This run uses the ASAP7 PDK with modified .lib files. The gates' delay, capacitance and power values were changed, so the results differ from those of the original ASAP7. The other PDK files (.lef, .gds, wire RC) are unchanged.

===== config.mk =====
export PLATFORM = asap7
export DESIGN_NAME = regfile_read_sequencer
export DESIGN_NICKNAME = d
export VERILOG_FILES = /design/src/rtl/regfile_read_sequencer.sv
export SDC_FILE = /design/constraint.sdc
export NUM_CORES = 1
export LEC_CHECK = 0
export BUFFER_PORTS_ARGS = -buffer_cell BUFx2_ASAP7_75t_R
export CAP_MARGIN = 20
export CORE_ASPECT_RATIO = 1.5
export CORE_MARGIN = 1
export CORE_UTILIZATION = 55
export CORNER = WC
export CTS_BUF_LIST = BUFx8_ASAP7_75t_R
export CTS_CLUSTER_DIAMETER = 8
export DETAILED_ROUTE_END_ITERATION = 7
export GPL_TIMING_DRIVEN = 0
export PLACE_DENSITY = 0.83
export REMOVE_ABC_BUFFERS = 1
export SLEW_MARGIN = 20
export SYNTH_ARGS = -nofsm -noshare
export SYNTH_HDL_FRONTEND = slang
export SYNTH_SLANG_ARGS = --single-unit
export WC_NLDM_LIB_FILES = /design/modified/asap7sc7p5t_AO_RVT_SS_nldm_211120.lib /design/modified/asap7sc7p5t_INVBUF_RVT_SS_nldm_220122.lib /design/modified/asap7sc7p5t_OA_RVT_SS_nldm_211120.lib /design/modified/asap7sc7p5t_SIMPLE_RVT_SS_nldm_211120.lib /design/modified/asap7sc7p5t_SEQ_RVT_SS_nldm_220123.lib

===== constraint.sdc =====
# times in ps, capacitances in fF
create_clock -name clk -period 560 [get_ports clk]
set_input_delay 56 -clock clk [delete_from_list [all_inputs] [get_ports clk]]
set_output_delay 56 -clock clk [all_outputs]
set_load 2 [all_outputs]

===== src/rtl/regfile_read_sequencer.sv =====
// Steps one shared register-file read port through rs1, rs2 and store-data reads for one
// instruction. Optional build macro: REG_G0_SKIP_EN (skip %g0 reads, operand loads 0).
module regfile_read_sequencer #(
    parameter int unsigned WIDTH = 32,
    parameter int unsigned AW    = 5
) (
    input  logic             clk,
    input  logic             clr_n,
    input  logic             start,
    input  logic [AW-1:0]    rs1,
    input  logic [AW-1:0]    rs2,
    input  logic [AW-1:0]    rd,
    input  logic             use_rs2,
    input  logic             use_rd,
    input  logic             dbl,
    input  logic [WIDTH-1:0] rdata,
    output logic [AW-1:0]    sel,
    output logic             busy,
    output logic             done,
    output logic [WIDTH-1:0] opa,
    output logic [WIDTH-1:0] opb,
    output logic [WIDTH-1:0] opc,
    output logic [WIDTH-1:0] opd
);

    typedef enum logic [2:0] {StIdle, StRdA, StRdB, StRdC, StRdD, StDone} state_e;

    state_e          state_q, state_d;
    logic [AW-1:0]   rs1_q, rs2_q, rd_q;
    logic            use_rs2_q, use_rd_q, dbl_q;

    logic [AW-1:0]   src_rs1, src_rs2, idx_c, idx_d, sel_d;
    logic            src_use_rs2, src_use_rd, src_dbl;
    logic            need_a, need_b, need_c, need_d;

    function automatic state_e pick(input logic b, input logic c, input logic d);
        if (b)      return StRdB;
        else if (c) return StRdC;
        else if (d) return StRdD;
        else        return StDone;
    endfunction

    // In IDLE the decisions come straight from the inputs so the first sel can be
    // registered on the accepting edge; afterwards they come from the latched copy.
    always_comb begin
        if (state_q == StIdle) begin
            src_rs1     = rs1;
            src_rs2     = rs2;
            idx_c       = dbl ? {rd[AW-1:1], 1'b0} : rd;
            idx_d       = {rd[AW-1:1], 1'b1};
            src_use_rs2 = use_rs2;
            src_use_rd  = use_rd;
            src_dbl     = dbl;
        end else begin
            src_rs1     = rs1_q;
            src_rs2     = rs2_q;
            idx_c       = dbl_q ? {rd_q[AW-1:1], 1'b0} : rd_q;
            idx_d       = {rd_q[AW-1:1], 1'b1};
            src_use_rs2 = use_rs2_q;
            src_use_rd  = use_rd_q;
            src_dbl     = dbl_q;
        end
`ifdef REG_G0_SKIP_EN
        need_a = (src_rs1 != '0);
        need_b = src_use_rs2 && (src_rs2 != '0);
        need_c = src_use_rd && (idx_c != '0);
        need_d = src_use_rd && src_dbl && (idx_d != '0);
`else
        need_a = 1'b1;
        need_b = src_use_rs2;
        need_c = src_use_rd;
        need_d = src_use_rd && src_dbl;
`endif
    end

    always_comb begin
        state_d = state_q;
        case (state_q)
            StIdle:  if (start) state_d = need_a ? StRdA : pick(need_b, need_c, need_d);
            StRdA:   state_d = pick(need_b, need_c, need_d);
            StRdB:   state_d = pick(1'b0, need_c, need_d);
            StRdC:   state_d = pick(1'b0, 1'b0, need_d);
            StRdD:   state_d = StDone;
            StDone:  state_d = StIdle;
            default: state_d = StIdle;
        endcase

        case (state_d)
            StRdA:   sel_d = src_rs1;
            StRdB:   sel_d = src_rs2;
            StRdC:   sel_d = idx_c;
            StRdD:   sel_d = idx_d;
            default: sel_d = '0;
        endcase
    end

    always_ff @(posedge clk or negedge clr_n) begin
        if (!clr_n) begin
            state_q   <= StIdle;
            rs1_q     <= '0;
            rs2_q     <= '0;
            rd_q      <= '0;
            use_rs2_q <= 1'b0;
            use_rd_q  <= 1'b0;
            dbl_q     <= 1'b0;
            sel       <= '0;
            busy      <= 1'b0;
            done      <= 1'b0;
            opa       <= '0;
            opb       <= '0;
            opc       <= '0;
            opd       <= '0;
        end else begin
            state_q <= state_d;
            sel     <= sel_d;
            busy    <= (state_d != StIdle);
            done    <= (state_d == StDone);
            case (state_q)
                StIdle: begin
                    if (start) begin
                        rs1_q     <= rs1;
                        rs2_q     <= rs2;
                        rd_q      <= rd;
                        use_rs2_q <= use_rs2;
                        use_rd_q  <= use_rd;
                        dbl_q     <= dbl;
                        opa       <= '0;
                        opb       <= '0;
                        opc       <= '0;
                        opd       <= '0;
                    end
                end
                StRdA:   opa <= rdata;
                StRdB:   opb <= rdata;
                StRdC:   opc <= rdata;
                StRdD:   opd <= rdata;
                default: ;
            endcase
        end
    end

endmodule


===== asap7_excerpts/config.mk =====
# Some lines of asap7/config.mk
# A value set with ?= is a default, which the design's own settings replace.
export DONT_USE_CELLS          = *x1p*_ASAP7* *xp*_ASAP7*
export DONT_USE_CELLS          += SDF* ICG*
export IO_PLACER_H             ?= M4
export IO_PLACER_V             ?= M5
export MIN_ROUTING_LAYER       ?= M2
export MIN_CLK_ROUTING_LAYER   ?= M4
export MAX_ROUTING_LAYER       ?= M7

===== asap7_excerpts/tech.lef =====
# Some lines of asap7/lef/asap7_tech_1x_201209.lef
LAYER M1
  TYPE ROUTING ;
  DIRECTION VERTICAL ;
  PITCH 0.036 ;
  WIDTH 0.018 ;
END M1
LAYER M2
  TYPE ROUTING ;
  DIRECTION HORIZONTAL ;
  WIDTH 0.018 ;
  PITCH 0.045 0.036 ;
END M2
LAYER M3
  TYPE ROUTING ;
  DIRECTION VERTICAL ;
  PITCH 0.036 ;
  WIDTH 0.018 ;
END M3
LAYER M4
  TYPE ROUTING ;
  DIRECTION HORIZONTAL ;
  PITCH 0.048 ;
  WIDTH 0.024 ;
END M4
LAYER M5
  TYPE ROUTING ;
  DIRECTION VERTICAL ;
  PITCH 0.048 ;
  WIDTH 0.024 ;
END M5
LAYER M6
  TYPE ROUTING ;
  DIRECTION HORIZONTAL ;
  PITCH 0.064 ;
  WIDTH 0.032 ;
END M6
LAYER M7
  TYPE ROUTING ;
  DIRECTION VERTICAL ;
  PITCH 0.064 ;
  WIDTH 0.032 ;
  TYPE ROUTING ;
  DIRECTION VERTICAL ;
END M7
# Some lines of asap7/lef/asap7sc7p5t_28_R_1x_220121a.lef
SITE asap7sc7p5t
  CLASS CORE ;
  SIZE 0.054 BY 0.270 ;
END asap7sc7p5t

===== asap7_excerpts/setRC.tcl =====
# Some lines of asap7/setRC.tcl
# kohm/um and fF/um, for estimates until the routed wires are extracted.
set_layer_rc -layer M2 -resistance 4.62311E-02 -capacitance 1.84542E-01
set_layer_rc -layer M3 -resistance 3.63251E-02 -capacitance 1.53955E-01
set_layer_rc -layer M4 -resistance 2.03083E-02 -capacitance 1.89434E-01
set_layer_rc -layer M5 -resistance 1.93005E-02 -capacitance 1.71593E-01
set_layer_rc -layer M6 -resistance 1.18619E-02 -capacitance 1.76146E-01
set_layer_rc -layer M7 -resistance 1.25311E-02 -capacitance 1.47030E-01
set_wire_rc -signal -resistance 3.23151E-02 -capacitance 1.73323E-01
set_wire_rc -clock -resistance 5.13971E-02 -capacitance 1.44549E-01

===== asap7_excerpts/modified/cells.lib =====
/* modified .lib: these are not the original PDK's values */
/* An excerpt, not the whole library; the values are the modified ones that the flow read. Cells:
   for some kinds of gate, the type with the most total area after synthesis (run 1). Some cells of
   the worst setup path after layout (run 1) are included. Some of that path's arcs have their delay
   table, with only the index points near the path's slews and loads. Where several tables fit an
   arc's edges, the slowest sets its delay; tables that set no delay on this path are left out. The
   other tables are samples, cut to their first index points. All files have the units and
   conditions of the first. Other cells, attributes and tables are omitted. */
/* /design/modified/asap7sc7p5t_AO_RVT_SS_nldm_211120.lib (modified) */
library (asap7sc7p5t_AO_RVT_SS_nldm_211120) {
  delay_model : table_lookup;
  capacitive_load_unit (1,ff);
  leakage_power_unit : "1pW";
  time_unit : "1ps";
  voltage_unit : "1V";
  nom_voltage : 0.63;
  lu_table_template (delay_template_7x7_x1) {
    variable_1 : input_net_transition;
    variable_2 : total_output_net_capacitance;
  }
  power_lut_template (power_template_7x7_x1) {
    variable_1 : input_transition_time;
    variable_2 : total_output_net_capacitance;
  }
  cell (AO22x1_ASAP7_75t_R) {
    area : 0.13122;
    leakage_power () {
      value : 1797.04;
    }
    pin (Y) {
      direction : output;
      function : "(A1 * A2) + (B1 * B2)";
      timing () {
        related_pin : "B1";
        timing_sense : positive_unate;
        timing_type : combinational;
        when : "(!A1 * A2 * B2)";
        cell_fall (delay_template_7x7_x1) {
          index_1 ("20, 40");
          index_2 ("0.72, 1.44, 2.88");
          values ( \
            "44.3606, 49.7887, 58.8471", \
            "51.2037, 56.6597, 65.657" \
          );
        }
      }
      internal_power () {
        related_pin : "B2";
        when : "(!A1 * !A2 * B1)";
        rise_power (power_template_7x7_x1) {
          index_1 ("5, 10");
          index_2 ("0.72, 1.44, 2.88");
          values ( \
            "0.0907694, 0.0941553, 0.0970863", \
            "0.089055, 0.0922335, 0.095212" \
          );
        }
      }
    }
    pin (A1) {
      direction : input;
      capacitance : 0.423846;
    }
    pin (A2) {
      direction : input;
      capacitance : 0.464428;
    }
    pin (B1) {
      direction : input;
      capacitance : 0.451168;
    }
    pin (B2) {
      direction : input;
      capacitance : 0.482365;
    }
  }
}
/* /design/modified/asap7sc7p5t_INVBUF_RVT_SS_nldm_220122.lib (modified) */
library (asap7sc7p5t_INVBUF_RVT_SS_nldm_211120) {
  lu_table_template (delay_template_7x7_x1) {
    variable_1 : input_net_transition;
    variable_2 : total_output_net_capacitance;
  }
  power_lut_template (power_template_7x7_x1) {
    variable_1 : input_transition_time;
    variable_2 : total_output_net_capacitance;
  }
  cell (BUFx2_ASAP7_75t_R) {
    area : 0.0729;
    leakage_power () {
      value : 1093.82;
    }
    pin (Y) {
      direction : output;
      function : "A";
    }
    pin (A) {
      direction : input;
      capacitance : 0.562215;
    }
  }
  cell (BUFx6f_ASAP7_75t_R) {
    area : 0.1458;
    pin (Y) {
      direction : output;
      function : "A";
      timing () {
        related_pin : "A";
        timing_sense : positive_unate;
        timing_type : combinational;
        cell_rise (delay_template_7x7_x1) {
          index_1 ("80, 160");
          index_2 ("5.76, 11.52");
          values ( \
            "54.1502, 62.2398", \
            "69.9721, 78.3069" \
          );
        }
      }
    }
    pin (A) {
      direction : input;
      capacitance : 1.24236;
    }
  }
  cell (INVx1_ASAP7_75t_R) {
    area : 0.04374;
    leakage_power () {
      value : 898.091;
    }
    pin (Y) {
      direction : output;
      function : "!A";
      timing () {
        related_pin : "A";
        timing_sense : negative_unate;
        timing_type : combinational;
        cell_rise (delay_template_7x7_x1) {
          index_1 ("40, 80");
          index_2 ("2.88, 5.76, 11.52");
          values ( \
            "30.6318, 45.9378, 76.3744", \
            "41.4369, 58.547, 89.0781" \
          );
        }
      }
      internal_power () {
        related_pin : "A";
        rise_power (power_template_7x7_x1) {
          index_1 ("5, 10");
          index_2 ("0.72, 1.44");
          values ( \
            "0.093002, 0.0944377", \
            "0.0903435, 0.0923899" \
          );
        }
      }
    }
    pin (A) {
      direction : input;
      capacitance : 0.572978;
    }
  }
}
/* /design/modified/asap7sc7p5t_OA_RVT_SS_nldm_211120.lib (modified) */
library (asap7sc7p5t_OA_RVT_SS_nldm_211120) {
  lu_table_template (delay_template_7x7_x1) {
    variable_1 : input_net_transition;
    variable_2 : total_output_net_capacitance;
  }
  cell (OA211x2_ASAP7_75t_R) {
    area : 0.11664;
    leakage_power () {
      value : 1571.3;
    }
    pin (Y) {
      direction : output;
      function : "(A1 * B * C) + (A2 * B * C)";
      timing () {
        related_pin : "A1";
        timing_sense : positive_unate;
        timing_type : combinational;
        cell_rise (delay_template_7x7_x1) {
          index_1 ("5, 10, 20");
          index_2 ("1.44, 2.88");
          values ( \
            "44.2657, 51.8993", \
            "45.889, 53.504", \
            "49.3538, 56.9909" \
          );
        }
      }
    }
    pin (A1) {
      direction : input;
      capacitance : 0.411791;
    }
    pin (A2) {
      direction : input;
      capacitance : 0.438077;
    }
    pin (B) {
      direction : input;
      capacitance : 0.332097;
    }
    pin (C) {
      direction : input;
      capacitance : 0.341392;
    }
  }
}
/* /design/modified/asap7sc7p5t_SIMPLE_RVT_SS_nldm_211120.lib (modified) */
library (asap7sc7p5t_SIMPLE_RVT_SS_nldm_211120) {
  lu_table_template (delay_template_7x7_x1) {
    variable_1 : input_net_transition;
    variable_2 : total_output_net_capacitance;
  }
  cell (AND3x1_ASAP7_75t_R) {
    area : 0.08748;
    leakage_power () {
      value : 1643.5;
    }
    pin (Y) {
      direction : output;
      function : "(A * B * C)";
      timing () {
        related_pin : "C";
        timing_sense : positive_unate;
        timing_type : combinational;
        cell_rise (delay_template_7x7_x1) {
          index_1 ("20, 40, 80");
          index_2 ("2.88, 5.76, 11.52, 23.04");
          values ( \
            "42.3211, 57.3139, 86.5564, 144.742", \
            "45.3051, 60.2998, 89.5481, 147.737", \
            "50.4768, 65.6304, 94.9043, 153.007" \
          );
        }
      }
    }
    pin (A) {
      direction : input;
      capacitance : 0.702295;
    }
    pin (B) {
      direction : input;
      capacitance : 0.65425;
    }
    pin (C) {
      direction : input;
      capacitance : 0.653239;
    }
  }
  cell (NAND2x1_ASAP7_75t_R) {
    area : 0.08748;
    leakage_power () {
      value : 693.532;
    }
    pin (Y) {
      direction : output;
      function : "(!A) + (!B)";
      timing () {
        related_pin : "A";
        timing_sense : negative_unate;
        timing_type : combinational;
        cell_rise (delay_template_7x7_x1) {
          index_1 ("5, 10, 20");
          index_2 ("0.72, 1.44, 2.88");
          values ( \
            "15.0962, 19.883, 29.2549", \
            "16.7544, 21.5823, 30.9931", \
            "20.3222, 25.1208, 34.5319" \
          );
        }
      }
    }
    pin (A) {
      direction : input;
      capacitance : 0.850907;
    }
    pin (B) {
      direction : input;
      capacitance : 0.850488;
    }
  }
  cell (NOR2x1_ASAP7_75t_R) {
    area : 0.08748;
    leakage_power () {
      value : 892.67;
    }
    pin (Y) {
      direction : output;
      function : "(!A * !B)";
    }
    pin (A) {
      direction : input;
      capacitance : 1.09064;
    }
    pin (B) {
      direction : input;
      capacitance : 1.10856;
    }
  }
  cell (NOR2x2_ASAP7_75t_R) {
    area : 0.1458;
    pin (Y) {
      direction : output;
      function : "(!A * !B)";
      timing () {
        related_pin : "A";
        timing_sense : negative_unate;
        timing_type : combinational;
        cell_fall (delay_template_7x7_x1) {
          index_1 ("20, 40");
          index_2 ("2.88, 5.76, 11.52");
          values ( \
            "29.2263, 39.1538, 58.7835", \
            "39.2216, 49.853, 69.2027" \
          );
        }
      }
    }
    pin (A) {
      direction : input;
      capacitance : 2.09975;
    }
    pin (B) {
      direction : input;
      capacitance : 2.23558;
    }
  }
  cell (OR3x1_ASAP7_75t_R) {
    area : 0.08748;
    leakage_power () {
      value : 865.253;
    }
    pin (Y) {
      direction : output;
      function : "(A) + (B) + (C)";
      timing () {
        related_pin : "A";
        timing_sense : positive_unate;
        timing_type : combinational;
        cell_rise (delay_template_7x7_x1) {
          index_1 ("5, 10");
          index_2 ("0.72, 1.44, 2.88");
          values ( \
            "25.4111, 31.8486, 44.1842", \
            "27.7147, 34.1839, 46.5777" \
          );
        }
      }
    }
    pin (A) {
      direction : input;
      capacitance : 0.593113;
    }
    pin (B) {
      direction : input;
      capacitance : 0.551775;
    }
    pin (C) {
      direction : input;
      capacitance : 0.552338;
    }
  }
  cell (TIEHIx1_ASAP7_75t_R) {
    area : 0.04374;
    leakage_power () {
      value : 0.82382;
    }
    pin (H) {
      direction : output;
      function : "1";
    }
  }
}
/* /design/modified/asap7sc7p5t_SEQ_RVT_SS_nldm_220123.lib (modified) */
library (asap7sc7p5t_SEQ_RVT_SS_nldm_220123) {
  lu_table_template (delay_template_7x7) {
    variable_1 : input_net_transition;
    variable_2 : total_output_net_capacitance;
  }
  power_lut_template (passive_power_template_7x1) {
    variable_1 : input_transition_time;
  }
  cell (DFFASRHQNx1_ASAP7_75t_R) {
    area : 0.37908;
    leakage_power () {
      value : 4925.4;
    }
    pin (QN) {
      direction : output;
      function : "IQN";
      timing () {
        related_pin : "CLK";
        timing_sense : non_unate;
        timing_type : rising_edge;
        cell_fall (delay_template_7x7) {
          index_1 ("20, 40");
          index_2 ("2.88, 5.76");
          values ( \
            "95.2067, 113.081", \
            "101.222, 119.084" \
          );
        }
      }
    }
    pin (CLK) {
      direction : input;
      capacitance : 0.559837;
      internal_power () {
        when : "(!D * !RESETN * !SETN * !QN)";
        rise_power (passive_power_template_7x1) {
          index_1 ("5, 10");
          values ( \
            "0.178305, 0.176985" \
          );
        }
      }
    }
    pin (D) {
      direction : input;
      capacitance : 0.680876;
    }
    pin (RESETN) {
      direction : input;
      capacitance : 0.908192;
    }
    pin (SETN) {
      direction : input;
      capacitance : 1.32407;
    }
    ff (IQN,IQNN) {
      clear : "!SETN";
      clocked_on : "CLK";
      next_state : "!D";
      preset : "!RESETN";
    }
  }
}

# results with the modified .lib
**Yosys cells after proc, flatten, opt, wreduce, memory -nomap -nowiden**

Index checks and enable logic that the tools add are counted.

- Equal/unequal tests: 10
- Reduce and logical (&&, ||, !) cells: 12
- Multiplexer cells: 20

Operator list:

| kind | number |
|---|---|
| $pmux W32 S2 | 4 |
| $mux W32 | 1 |
| $mux W5 | 4 |
| $pmux W5 S4 | 1 |
| $pmux W3 S5 | 1 |
| $eq A3 B2 Y1 const B | 4 |
| $reduce_and A2 Y1 | 5 |
| $eq A3 B3 Y1 const B | 3 |
| $mux W3 | 3 |
| $reduce_bool A2 Y1 | 4 |
| $eq A3 B1 Y1 const B | 2 |
| $mux W1 | 6 |
| $logic_not A3 Y1 | 1 |
| $reduce_bool A3 Y1 | 1 |
| $ne A2 B2 Y1 const B | 1 |
| $logic_and A1 B1 Y1 | 1 |

- Logic and storage cells: 56
- Bits in registers: 156

**Depth between registers and ports, before layout**

Gate-level depths: netlist (run 1).

- Depth after elaboration: 9
- Gate-level depth with buffers: 7

**Worst setup path before layout (run 1)**

Ideal clock, no wire load.

- Path type: register -> register
- Start: reg state_q[0]
- End: reg opb[0]
- Arrival: 397.7 ps
- Cell stages (with the launch flop): 8
- Slack: 130.6 ps
- Cells stage by stage: DFFASRHQNx1 -> BUFx6f -> BUFx2 -> AND4x1 -> BUFx3 -> NOR2x1 -> BUFx2 -> AO22x1

- Word-level cells in the longest chain between the ends: 3

RTL lines:

| what | line | text |
|---|---|---|
| start, declared | 28 | `state_e state_q, state_d;` |
| start signal, assigned | 99 | `state_q <= StIdle;` |
| start signal, assigned | 114 | `state_q <= state_d;` |
| $eq A3 B2 Y1 or $logic_not A3 Y1 (tied branches) | 118 | `case (state_q)` |
| $reduce_bool A2 Y1 (no source line) or $ne A2 B2 Y1 (tied branches) | - |  |
| $reduce_and A2 Y1 (no source line) | - |  |
| end signal, assigned | 134 | `StRdB: opb <= rdata;` |
| end, declared | 21 | `output logic [WIDTH-1:0] opb,` |

Parallel ways exist; a longest one is shown, timed or not.
A chain may end at the register's enable or synchronous reset.

**Worst setup path in the final report (run 1)**

- Start: reg state_q[0]
- End: reg opc[4]

- Word-level cells in the longest chain between the ends: 3

RTL lines:

| what | line | text |
|---|---|---|
| $eq A3 B2 Y1 or $logic_not A3 Y1 (tied branches) | 118 |  |
| $reduce_bool A2 Y1 (no source line) or $ne A2 B2 Y1 (tied branches) | - |  |
| $reduce_and A2 Y1 (no source line) | - |  |
| end signal, assigned | 135 | `StRdC: opc <= rdata;` |
| end, declared | 22 | `output logic [WIDTH-1:0] opc,` |

Parallel ways exist; a longest one is shown, timed or not.

**Cells and area after synthesis (run 1), for the excerpt's cell types**

Cells by type:

| library cell | number | area of all instances (µm²) |
|---|---|---|
| DFFASRHQNx1 | 151 | 57.241 |
| AO22x1 | 128 | 16.796 |
| INVx1 | 146 | 6.386 |
| BUFx2 | 28 | 2.041 |
| NOR2x1 | 21 | 1.837 |
| AND3x1 | 13 | 1.137 |
| OR3x1 | 8 | 0.700 |
| BUFx6f | 2 | 0.292 |
| OA211x2 | 2 | 0.233 |
| NAND2x1 | 2 | 0.175 |
| TIEHIx1 | 1 | 0.044 |
| other types (12) | 47 | 4.593 |
| all cells | 549 | 91.475 |

**Worst setup path after layout (run 1), arc by arc**

Loads are pin plus wire capacitance. Wire resistance can move a delay away from a plain table lookup.

- Path type: register -> register
- Clock arrival at the launching flip-flop: 113.3 ps

Arcs:

| library cell | arc | edges | wire delay to the input (ps) | input slew (ps) | output load (fF) | cell delay (ps) | output arrival (ps) |
|---|---|---|---|---|---|---|---|
| DFFASRHQNx1 | CLK to QN | rise to fall | 0.0 | 34.0 | 4.23 | 107.6 | 220.9 |
| INVx1 | A to Y | fall to rise | 0.3 | 65.8 | 3.75 | 42.4 | 263.7 |
| AND3x1 | C to Y | rise to rise | 0.3 | 56.9 | 8.27 | 74.2 | 338.2 |
| BUFx6f | A to Y | rise to rise | 1.8 | 103.5 | 7.86 | 61.2 | 401.2 |
| NOR2x2 | A to Y | rise to fall | 1.2 | 33.7 | 4.24 | 40.7 | 443.2 |
| BUFx3 | A to Y | fall to fall | 0.5 | 45.5 | 4.83 | 53.6 | 497.3 |
| BUFx3 | A to Y | fall to fall | 1.1 | 30.0 | 5.60 | 49.3 | 547.6 |
| BUFx3 | A to Y | fall to fall | 1.1 | 32.3 | 5.35 | 49.8 | 598.5 |
| AO22x1 | B1 to Y | fall to fall | 1.1 | 31.3 | 0.87 | 49.3 | 649.0 |

- Arrival: 649.1 ps
- Required time: 663.2 ps
- Slack: 14.2 ps

# results with the modified .lib
==> results of run 1 <==
==> per-stage QoR <==
step                setup WS (ps)  setup TNS (ps)
floorplan                    -141          -13156
global placement             -307          -52134
detailed placement          -63.2            -861
CTS                          1.50               0
global route                 3.91               0
finish                       14.2               0
==> cell usage after synthesis <==
library cell  count  area share (%)
NAND2x1           2            0.19
AND2x2            3            0.29
OR3x1             8            0.77
AND4x1            1            0.11
AO21x1           24             2.3
AO21x2            1            0.11
DFFASRHQNx1     151              63
OA21x2            2            0.22
NOR2x1           21             2.0
INVx3             1           0.080
OR5x1             1            0.13
TIEHIx1           1           0.048
INVx1           146             7.0
BUFx3             5            0.48
AOI21x1           1            0.13
OA211x2           2            0.26
BUFx6f            2            0.32
AO31x2            1            0.26
BUFx2            28             2.2
OR4x1             6            0.67
AND3x1           13             1.2
AO22x1          128              18
AO211x2           1            0.26
==> sequential cells by signal, indices dropped and copies added (netlist names) <==
register and count:
rs2_q 5, opb 32, use_rd_q 1, opa 32, state_q 3, done 1, rd_q 5, opd 32
opc 32, busy 1, sel 5, use_rs2_q 1, dbl_q 1
==> area by class of cell <==
type / instances / area share (%)
multi-input combinational: 215 / 19.9
clock inverter: 14 / 1.30
tie: 151 / 5.21
sequential: 151 / 45.2
inverter: 147 / 5.10
timing repair buffer: 281 / 18.3
clock buffer: 17 / 2.35
tap: 116 / 2.67
==> placed cells by master, fill, tap and decap left out, types with 2 or more instances in the layout <==
| master | Yosys | routed |
|---|---|---|
| AO22x1 | 128 | 128 |
| CKINVDCx5p33 | 0 | 2 |
| OR4x1 | 6 | 6 |
| INVx2 | 0 | 2 |
| INVx5 | 0 | 5 |
| INVx4 | 0 | 3 |
| OA21x2 | 2 | 2 |
| BUFx3 | 5 | 23 |
| NOR2x1 | 21 | 18 |
| BUFx2 | 28 | 238 |
| AND3x1 | 13 | 12 |
| AO21x1 | 24 | 23 |
| INVx3 | 1 | 2 |
| NOR2x2 | 0 | 3 |
| DFFASRHQNx1 | 151 | 151 |
| TIEHIx1 | 1 | 151 |
| BUFx6f | 2 | 15 |
| INVx1 | 146 | 147 |
| BUFx24 | 0 | 3 |
| NAND2x1 | 2 | 2 |
| OA211x2 | 2 | 2 |
| AO21x2 | 1 | 2 |
| BUFx8 | 0 | 19 |
| OR3x1 | 8 | 8 |
| AND2x2 | 3 | 3 |
==> power by group through the flow <==
stage | Clock (mW) | Combinational, mW | Sequential, mW
CTS | 0.201 | 0.539 | 0.333
detailed placement | 0 | 0.518 | 0.343
floorplan | 0 | 0.315 | 0.336
global placement | 0 | 0.468 | 0.342
finish | 0.200 | 0.544 | 0.334
global route | 0.208 | 0.563 | 0.337
==> routing by layer <==
metal | track usage (%) | vias up | wire [µm]
M7 | 0 | - | 0
M6 | 0 | 0 | 0
M5 | 4.22 | 0 | 110
M4 | 3.82 | 140 | 285
M3 | 28.6 | 643 | 1270
M2 | 26.1 | 3841 | 664
M1 | - | 2483 | -
==> path summary, 6_finish.rpt <==
kind | startpoint | depth (start not counted) | endpoint | slack [ps]
min in group asynchronous | clr_n | 3 | opd[20]$_DFFE_PN0P_ | 20
setup reg to reg | state_q[0]$_DFF_PN0_ | 8 | opc[4]$_DFFE_PN0P_ | 14
setup / recovery | state_q[0]$_DFF_PN0_ | 8 | opc[4]$_DFFE_PN0P_ | 14
max in group asynchronous | clr_n | 4 | opb[16]$_DFFE_PN0P_ | 405
hold / removal | use_rd | 3 | use_rd_q$_DFFE_PN0P_ | 12
hold reg to reg | opa[20]$_DFFE_PN0P_ | 2 | opa[20]$_DFFE_PN0P_ | 92
==> worst register-to-register path: stages, from the launching register on <==
cell	delay (ps)
DFFASRHQNx1	108
INVx1	43
AND3x1	74
BUFx6f	63
NOR2x2	42
BUFx3	54
BUFx3	50
BUFx3	51
AO22x1	50
==> what timing repair did <==
action,CTS,global route
endpoints found under the setup margin,49,23
setup buffers,9,0
hold endpoints to repair,175,0
hold buffers,46,0
==> cells by family (layout without fill, tap and decap cells) <==
| logic type | Yosys count | in the layout | share of synthesized area (%) |
|---|---|---|---|
| buffers and inverters | 182 | 459 | 10.1 |
| other | 1 | 151 | 0.0478 |
| AND/OR/NAND/NOR | 55 | 55 | 5.40 |
| flip-flops | 151 | 151 | 62.6 |
| AO/OA/AOI/OAI | 160 | 160 | 21.9 |
==> flow_metrics.py, run 1 <==
metrics = {
    "pwr": {
        "clockPowerShare_pct": 18.6,
        "p_per_area_nw_per_um2": 8500,
        "netSwitchingFraction_pct": 42.6,
        "power.net_switching_uw": 459,
        "p_comb_share_pct": 50.5,
        "vdd_ir_drop_max_mv": 4.40,
        "power_leakage_nw": 1070,
        "design_power_total_mw": 1.08,
        "internal_power_uw": 617,
        "seq_power_share_pct": 31.0,
    },
    "placement": {
        "io_buffers": 187,
        "globalplace.congestion": 0.570,
        "post-place-cells": 1006,
        "hpwl_um": 1800,
        "placed_cell_area_um2": 118,
    },
    "critical_path": {
        "critPathMaxStageDelay_ps": 108,
        "path_buf_inv": 5,
        "critical_path.cell_chain": "INVx1 -> AND3x1 -> BUFx6f -> NOR2x2 -> BUFx3 -> BUFx3 -> BUFx3 -> AO22x1",
        "critPathMaxFanout": 9,
        "cpLargestDelayFamily": "buffers and inverters",
        "critical_path_required_ps": 663,
        "cpMaxStageDelayCell": "DFFASRHQNx1",
        "timing.critical_path.mode_cell": "BUFx3",
        "critical_setup_path_kind": "register to register",
        "endpoint_kind": "register",
        "worstPathArrival_ps": 649,
        "startpoint_type": "register",
    },
    "detailed_routing": {
        "vias_per_std_cell": 6.51,
        "via_count": 7107,
        "postRouteWirelength_um": 2330,
        "antenna_violating_nets_left": 0,
        "detailedRoute.firstIterationViolations": 136,
        "post-route-drc-count": 0,
        "detail_route.first_pass.iterations": 4,
        "drt-wirelength-per-cell_um": 2.13,
    },
    "sta": {
        "final_period_minus_worst_setup_slack_ps": 546,
        "slew_viol_final": 0,
        "maxClockFrequency_mhz": 1830,
        "rsz0062_at_grt": "no",
        "fin_hold_ws_ps": 12.5,
        "relSlewSlack_pct": 62.9,
        "pin_slew_with_the_least_headroom_to_its_limit_ps": 119,
        "final-setup-viol-count": 0,
        "finalClockSkew_ps": 9.21,
        "period_share_pct": 97.5,
        "final_hold_viol_count": 0,
    },
    "final_layout": {
        "n_antenna_cell": 0,
        "multi_input_area_um2": 25.2,
        "final-instance-count-excl-fill": 1092,
        "regArea_um2": 57.2,
        "final_core_utilization_pct": 77.2,
        "layout_area_overhead_pct": 38.5,
        "drive_above_1_share_pct": 33.5,
        "total_non_filler_cell_area_in_the_finished_layout_um2": 127,
        "layout.filler_cells": 697,
        "finish.net_count": 1017,
    },
    "clock_network": {
        "cts_htree_levels": 4,
        "clockRootBuffer": "BUFx8",
        "tritoncts.num_buffers": 17,
        "clk_pin_slew_worst_paths_ps": 35,
        "worstSkewPairLatency_ps": 113,
        "tritoncts_clock_tree": "done",
        "cts-root-to-sink-buffers": 2,
        "clock_sinks": 151,
    },
    "synth": {
        "synth.lib_cells_used.distinct": 23,
        "syn-cell-area_um2": 91.5,
        "ys_seq_area_share_pct": 62.6,
        "yosys_register_bits": 151,
        "number_of_instances_in_the_synthesized_netlist": 549,
        "avg_synthesized_cell_area_um2": 0.167,
        "synth_warn": 1,
    },
    "floorplan": {
        "num_io_pins": 188,
        "floorplan_core_area_um2": 164,
        "rows": 58,
        "die_h_um": 17.8,
        "die_area_um2": 223,
        "initial_utilization_pct": 55.8,
        "fp.dieW_um": 12.5,
    },
    "global_route": {
        "first_global_vias": 6872,
        "grtUsageTotal_pct": 12.8,
        "globalRouteOverflowTotal": 0,
        "wire_length_of_the_first_global_routing_pass_um": 3620,
        "grt_max_degree": 43,
    },
    "worst_hold_path": {
        "holdCritPathClass": "input port to register",
    },
    "job": {
        "drv.max_cap_violation_count": 0,
    },
    "status": {
        "status": "finished, final reports clean",
    },
}
No activity file was read; power rests on OpenSTA's default activity.
==> run 2: changes to the inputs <==
--- a/config.mk
+++ b/config.mk
@@ -5,17 +5,17 @@
 export SDC_FILE = /design/constraint.sdc
 export NUM_CORES = 1
 export LEC_CHECK = 0
-export BUFFER_PORTS_ARGS = -buffer_cell BUFx2_ASAP7_75t_R
 export CAP_MARGIN = 20
 export CORE_ASPECT_RATIO = 1.5
 export CORE_MARGIN = 1
-export CORE_UTILIZATION = 55
+export CORE_UTILIZATION = 65
 export CORNER = WC
 export CTS_BUF_LIST = BUFx8_ASAP7_75t_R
 export CTS_CLUSTER_DIAMETER = 8
 export DETAILED_ROUTE_END_ITERATION = 7
+export DONT_BUFFER_PORTS = 1
 export GPL_TIMING_DRIVEN = 0
-export PLACE_DENSITY = 0.83
+export PLACE_DENSITY = 0.84
 export REMOVE_ABC_BUFFERS = 1
 export SLEW_MARGIN = 20
 export SYNTH_ARGS = -nofsm -noshare
# results with the modified .lib
==> run 2 against run 1 <==
Against the previous run: hold slack got worse by 6.1 ps; highest routed layer is now M7; critical endpoint is now opd[7]$_DFFE_PN0P_; global-route usage rose by 2.1 points; critical path depth rose by 1; largest cell class unchanged; sequential power hardly changed; worst setup slack better by 2.2 ps; die area fell by 13%; clock power grew 10%; critical path type unchanged; first-iteration DRC count is 19% higher.
==> flow_metrics.py, run 2 (same netlist as run 1, synthesis figures left out) <==
metrics = {
    "critical_path": {
        "timing.reg2reg.worst_path_depth": 9,
        "critPathMaxFanout": 11,
        "critical_setup_path_kind": "register to register",
        "startpoint_type": "register",
        "worstReg2RegStart": "state_q[2]$_DFF_PN0_",
        "regToRegEndpoint": "opd[7]$_DFFE_PN0P_",
        "endpoint_kind": "register",
        "worstPathArrival_ps": 652,
        "reg2reg_slack_ps": 16,
        "critical_path_required_ps": 668,
    },
    "clock_network": {
        "tritoncts.num_buffers": 17,
        "worstSkewPairLatency_ps": 118,
        "cts_htree_levels": 4,
        "tritoncts_clock_tree": "done",
        "clockRootBuffer": "BUFx8",
        "clk_pin_slew_worst_paths_ps": 37,
        "cts-root-to-sink-buffers": 2,
        "clock_sinks": 151,
    },
    "detailed_routing": {
        "via_count": 6893,
        "vias_per_std_cell": 7.17,
        "detail_route.first_pass.iterations": 4,
        "post-route-drc-count": 0,
        "antenna_violating_nets_left": 0,
        "postRouteWirelength_um": 2400,
        "detailedRoute.firstIterationViolations": 162,
        "drt-wirelength-per-cell_um": 2.49,
    },
    "placement": {
        "io_buffers": 0,
        "hpwl_um": 1550,
        "globalplace.congestion": 0.589,
        "placement.setup.worst_slack_ps": -100,
    },
    "floorplan": {
        "num_io_pins": 188,
        "fp.dieW_um": 11.7,
        "initial_utilization_pct": 66.5,
        "die_area_um2": 193,
        "die_h_um": 16.5,
        "rows": 53,
        "floorplan_core_area_um2": 138,
    },
    "global_route": {
        "globalRouteOverflowTotal": 0,
        "grt_max_degree": 152,
        "first_global_vias": 6333,
        "grtUsageTotal_pct": 14.9,
        "wire_length_of_the_first_global_routing_pass_um": 3520,
    },
    "final_layout": {
        "layout_area_overhead_pct": 30.2,
        "layout.filler_cells": 448,
        "n_antenna_cell": 0,
        "mostFrequentLayoutCells": "151 x DFFASRHQNx1, 151 x TIEHIx1, 146 x INVx1",
        "finish.net_count": 896,
        "drive_above_1_share_pct": 24.4,
    },
    "worst_hold_path": {
        "holdCritPathClass": "input port to register",
        "worst_hold_path.endpoint": "use_rs2_q$_DFFE_PN0P_",
        "worstHoldStart": "use_rs2",
        "min_delay_path_depth": 3,
    },
    "sta": {
        "final_hold_viol_count": 0,
        "finalClockSkew_ps": 10.2,
        "maxClockFrequency_mhz": 1840,
        "final-setup-viol-count": 0,
        "pin_slew_with_the_least_headroom_to_its_limit_ps": 120,
        "slew_viol_final": 0,
        "final_period_minus_worst_setup_slack_ps": 544,
        "relSlewSlack_pct": 62.6,
        "rsz0062_at_grt": "no",
        "post-route-worst-setup-slack_ps": 16.4,
        "period_share_pct": 97.1,
    },
    "pwr": {
        "p_per_area_nw_per_um2": 8820,
        "vdd_ir_drop_max_mv": 3.48,
        "power_leakage_nw": 975,
        "design_power_total_mw": 1.05,
    },
    "status": {
        "status": "finished, final reports clean",
    },
    "job": {
        "drv.max_cap_violation_count": 0,
    },
}
-- run 2: cell type report --
type | count | area (µm²) | area share (%)
Timing Repair Buffer | 160 | 14.0 | 11.7
Tap cell | 106 | 3.09 | 2.60
Tie cell | 151 | 6.60 | 5.55
Sequential cell | 151 | 57.2 | 48.1
Clock buffer | 17 | 2.97 | 2.50
Multi-Input combinational cell | 215 | 25.2 | 21.2
Inverter | 147 | 6.46 | 5.42
Clock inverter | 15 | 3.51 | 2.95
-- run 2: power by group --
group / internal, mW / switching [mW]
Combinational: 0.191 / 0.305
Sequential: 0.295 / 0.0379
Clock: 0.0951 / 0.126
Total: 0.581 / 0.469
-- run 2: worst max-delay path, stage by stage, from the launching register on --
cell	delay (ps)
DFFASRHQNx1	91
BUFx3	60
INVx1	33
AND3x2	59
BUFx6f	50
BUFx6f	46
NOR2x2	40
BUFx3	52
BUFx3	49
AO22x1	50
-- run 2: per-layer routing --
metal	vias to the layer above	GRT usage (%)	routed length (µm)
M1	2242	-	-
M3	814	33.6	1270
M5	4	5.14	156
M7	-	0	2
M6	2	0	0
M4	187	6.08	401
M2	3644	28.0	561
-- run 2: through the flow --
stage	area (µm²)	std cells	utilization, %	TNS [ps]	hold slack, ps
global route	119	962	86.6	0	3.15
CTS	117	952	85.2	0	5.14
detailed placement	102	804	74.2	-1205	36.3
finish	119	962	86.6	0	6.41
global placement	98.4	770	71.5	-30299	36.7
floorplan	95.3	664	-	-13156	31.4
-- run 2: worst max-delay path by stage --
stage,from,end,slack (ps),cells after the start
final,state_q[2]$_DFF_PN0_,opd[7]$_DFFE_PN0P_,16,9
after global routing,state_q[2]$_DFF_PN0_,opd[7]$_DFFE_PN0P_,2,9
after CTS,state_q[1]$_DFF_PN0_,opb[24]$_DFFE_PN0P_,6,9
after detailed placement,state_q[0]$_DFF_PN0_,opb[8]$_DFFE_PN0P_,-100,10
after global placement,state_q[0]$_DFF_PN0_,opc[30]$_DFFE_PN0P_,-305,3
after floorplan,state_q[0]$_DFF_PN0_,opb[0]$_DFFE_PN0P_,-141,3
-- run 2: what timing repair did --
item                                    in CTS  in global routing
pin swaps                                    1                  2
setup buffers                                4                  6
hold buffers                               113                  2
hold endpoints to repair                   295                 32
endpoints found under the setup margin      51                 33
==> run 3: changes to the inputs <==
--- a/config.mk
+++ b/config.mk
@@ -5,13 +5,13 @@
 export SDC_FILE = /design/constraint.sdc
 export NUM_CORES = 1
 export LEC_CHECK = 0
+export ABC_AREA = 1
 export CAP_MARGIN = 20
 export CORE_ASPECT_RATIO = 1.5
 export CORE_MARGIN = 1
 export CORE_UTILIZATION = 65
 export CORNER = WC
 export CTS_BUF_LIST = BUFx8_ASAP7_75t_R
-export CTS_CLUSTER_DIAMETER = 8
 export DETAILED_ROUTE_END_ITERATION = 7
 export DONT_BUFFER_PORTS = 1
 export GPL_TIMING_DRIVEN = 0
# results with the modified .lib
==> run 3 against run 2 <==
Against the previous run: worst setup slack got worse by 7.2 ps; area after synthesis rose by 3.0%; clock-buffer cell count did not move; via count rose by 8.4%; clock power barely moved; global-route usage fell by 0.26 points; critical path type unchanged; largest power group unchanged.
==> flow_metrics.py, run 3 <==
metrics = {
    "floorplan": {
        "fp.dieW_um": 11.8,
        "rows": 54,
        "initial_utilization_pct": 66.1,
        "floorplan_core_area_um2": 143,
        "num_io_pins": 188,
        "die_h_um": 16.7,
        "die_area_um2": 198,
    },
    "critical_path": {
        "endpoint_kind": "register",
        "timing.critical_path.mode_cell": "BUFx6f",
        "cpMaxStageDelayCell": "DFFASRHQNx1",
        "critical_setup_path_kind": "register to register",
        "critical_path_required_ps": 646,
        "critPathMaxFanout": 69,
        "worstPathArrival_ps": 636,
        "startpoint_type": "register",
        "critical_path.cell_chain": "BUFx6f -> BUFx6f -> CKINVDCx8 -> OAI21x1 -> BUFx3 -> BUFx6f -> BUFx6f -> BUFx3 -> AO32x1",
        "critPathMaxStageDelay_ps": 96,
    },
    "placement": {
        "post-place-cells": 814,
        "hpwl_um": 1470,
        "globalplace.congestion": 0.567,
        "io_buffers": 0,
        "placement.setup.worst_slack_ps": -117,
    },
    "sta": {
        "period_share_pct": 98.4,
        "post-route-worst-setup-slack_ps": 9.21,
        "maxClockFrequency_mhz": 1820,
        "rsz0062_at_grt": "no",
        "final_period_minus_worst_setup_slack_ps": 551,
        "final-setup-viol-count": 0,
        "final.setup.tns_ps": 0,
        "slew_viol_final": 0,
        "finalClockSkew_ps": 8.46,
        "final_hold_viol_count": 0,
        "relSlewSlack_pct": 36.9,
        "pin_slew_with_the_least_headroom_to_its_limit_ps": 202,
        "fin_hold_ws_ps": 5.76,
    },
    "final_layout": {
        "n_antenna_cell": 0,
        "layout_area_overhead_pct": 26.5,
        "final-instance-count-excl-fill": 981,
        "final_common_cell": "INVx1",
        "drive_above_1_share_pct": 23.7,
        "mostFrequentLayoutCells": "156 x INVx1, 151 x DFFASRHQNx1, 151 x TIEHIx1",
        "finish.net_count": 913,
    },
    "clock_network": {
        "tritoncts_clock_tree": "done",
        "worstSkewPairLatency_ps": 114,
        "clk_pin_slew_worst_paths_ps": 36,
        "clock_sinks": 151,
        "tritoncts.num_buffers": 17,
        "cts_htree_levels": 4,
        "cts-root-to-sink-buffers": 2,
        "clockRootBuffer": "BUFx8",
    },
    "pwr": {
        "p_per_area_nw_per_um2": 9810,
        "design_power_total_mw": 1.17,
        "vdd_ir_drop_max_mv": 4.08,
        "power_leakage_nw": 1010,
    },
    "synth": {
        "yosys_register_bits": 151,
        "yosys.cell_count.top_type": "INVx1",
        "synth_warn": 1,
        "synth.area.top_cells": "DFFASRHQNx1 61%, AO32x1 16%, INVx1 7.2%",
        "synth.largest_area_cell": "DFFASRHQNx1",
        "synth.lib_cells_used.distinct": 29,
        "number_of_instances_in_the_synthesized_netlist": 591,
        "synth_top_cell_area_share_pct": 60.7,
        "synth-async-reset-ratio_pct": 100,
        "ys.flop_type": "DFFASRHQNx1",
        "syn-cell-area_um2": 94.3,
        "synth_commonest_cells": "156 x INVx1, 151 x DFFASRHQNx1, 128 x AO32x1",
        "ys_seq_area_share_pct": 60.7,
        "avg_synthesized_cell_area_um2": 0.159,
    },
    "detailed_routing": {
        "detail_route.first_pass.iterations": 4,
        "post-route-drc-count": 0,
        "postRouteWirelength_um": 2500,
        "vias_per_std_cell": 7.61,
        "detailedRoute.firstIterationViolations": 269,
        "via_count": 7469,
        "antenna_violating_nets_left": 0,
        "drt-wirelength-per-cell_um": 2.55,
    },
    "global_route": {
        "grtUsageTotal_pct": 14.6,
        "first_global_vias": 6764,
        "globalRouteOverflowTotal": 0,
        "grt_max_degree": 152,
        "wire_length_of_the_first_global_routing_pass_um": 3640,
    },
    "worst_hold_path": {
        "holdCritPathClass": "input port to register",
    },
    "job": {
        "drv.max_cap_violation_count": 0,
    },
    "status": {
        "status": "finished, final reports clean",
    },
}
[run 3: layer usage]
metal,routed length (µm),up-vias,GRT usage [%]
M1,-,2428,-
M2,549,3847,26.4
M3,1340,993,33.4
M4,427,191,5.77
M5,176,6,5.75
M6,0,4,0
M7,2,-,0
[run 3: layout make-up]
cell class | count | area [µm²]
Clock buffer | 17 | 2.97
Clock inverter | 15 | 3.34
Fill cell | 484 | 23.3
Inverter | 159 | 7.29
Multi-Input combinational cell | 232 | 25.9
Sequential cell | 151 | 57.2
Tap cell | 108 | 3.15
Tie cell | 151 | 6.60
Timing Repair Buffer | 148 | 12.7
[run 3: logic make-up (layout without fill, tap and decap cells)]
| logic type | after synthesis | in the layout | share of synthesized area [%] |
|---|---|---|---|
| simple gates | 60 | 61 | 6.57 |
| compound gates | 171 | 171 | 20.5 |
| buf+inv | 208 | 339 | 12.2 |
| other cells | 1 | 151 | 0.0464 |
| flops | 151 | 151 | 60.7 |
[run 3: critical path: cells and delay by family, from the launching register on]
kind	cells	cell delay, ps
compound gates	2	102
flops	1	96
buf+inv	7	315
[run 3: per-stage QoR]
step	cell area, µm²	util, %
floorplan	96.4	-
global placement	99.6	69.9
detailed placement	101	71.1
CTS	117	82.0
global route	119	83.7
finish	119	83.7
[run 3: final timing paths]
| check | start | end | slack (ps) | cells past startpoint |
|---|---|---|---|---|
| worst max register to register | state_q[0]$_DFF_PN0_ | opa[0]$_DFFE_PN0P_ | 9 | 9 |
| worst min register to register | rd_q[0]$_DFFE_PN0P_ | rd_q[0]$_DFFE_PN0P_ | 98 | 2 |
| min in group asynchronous | clr_n | sel[3]$_DFF_PN0_ | 12 | 3 |
| max in group asynchronous | clr_n | opb[16]$_DFFE_PN0P_ | 442 | 3 |
| worst max-delay path | state_q[0]$_DFF_PN0_ | opa[0]$_DFFE_PN0P_ | 9 | 9 |
| worst min-delay path | rs1[0] | sel[0]$_DFF_PN0_ | 6 | 4 |
[run 3: power breakdown]
part | switching [mW] | internal [mW] | total (mW)
Clock | 0.125 | 0.0951 | 0.221
Sequential | 0.0376 | 0.328 | 0.366
Combinational | 0.392 | 0.190 | 0.583
Total | 0.555 | 0.613 | 1.17
[run 3: repair_timing]
| action | CTS | global route |
|---|---|---|
| cloned | 1 | 0 |
| endpoints found under the setup margin | 103 | 16 |
| hold buffers | 116 | 6 |
| setup buffers | 4 | 6 |
| pin swaps | 0 | 1 |
| hold endpoints to repair | 300 | 61 |
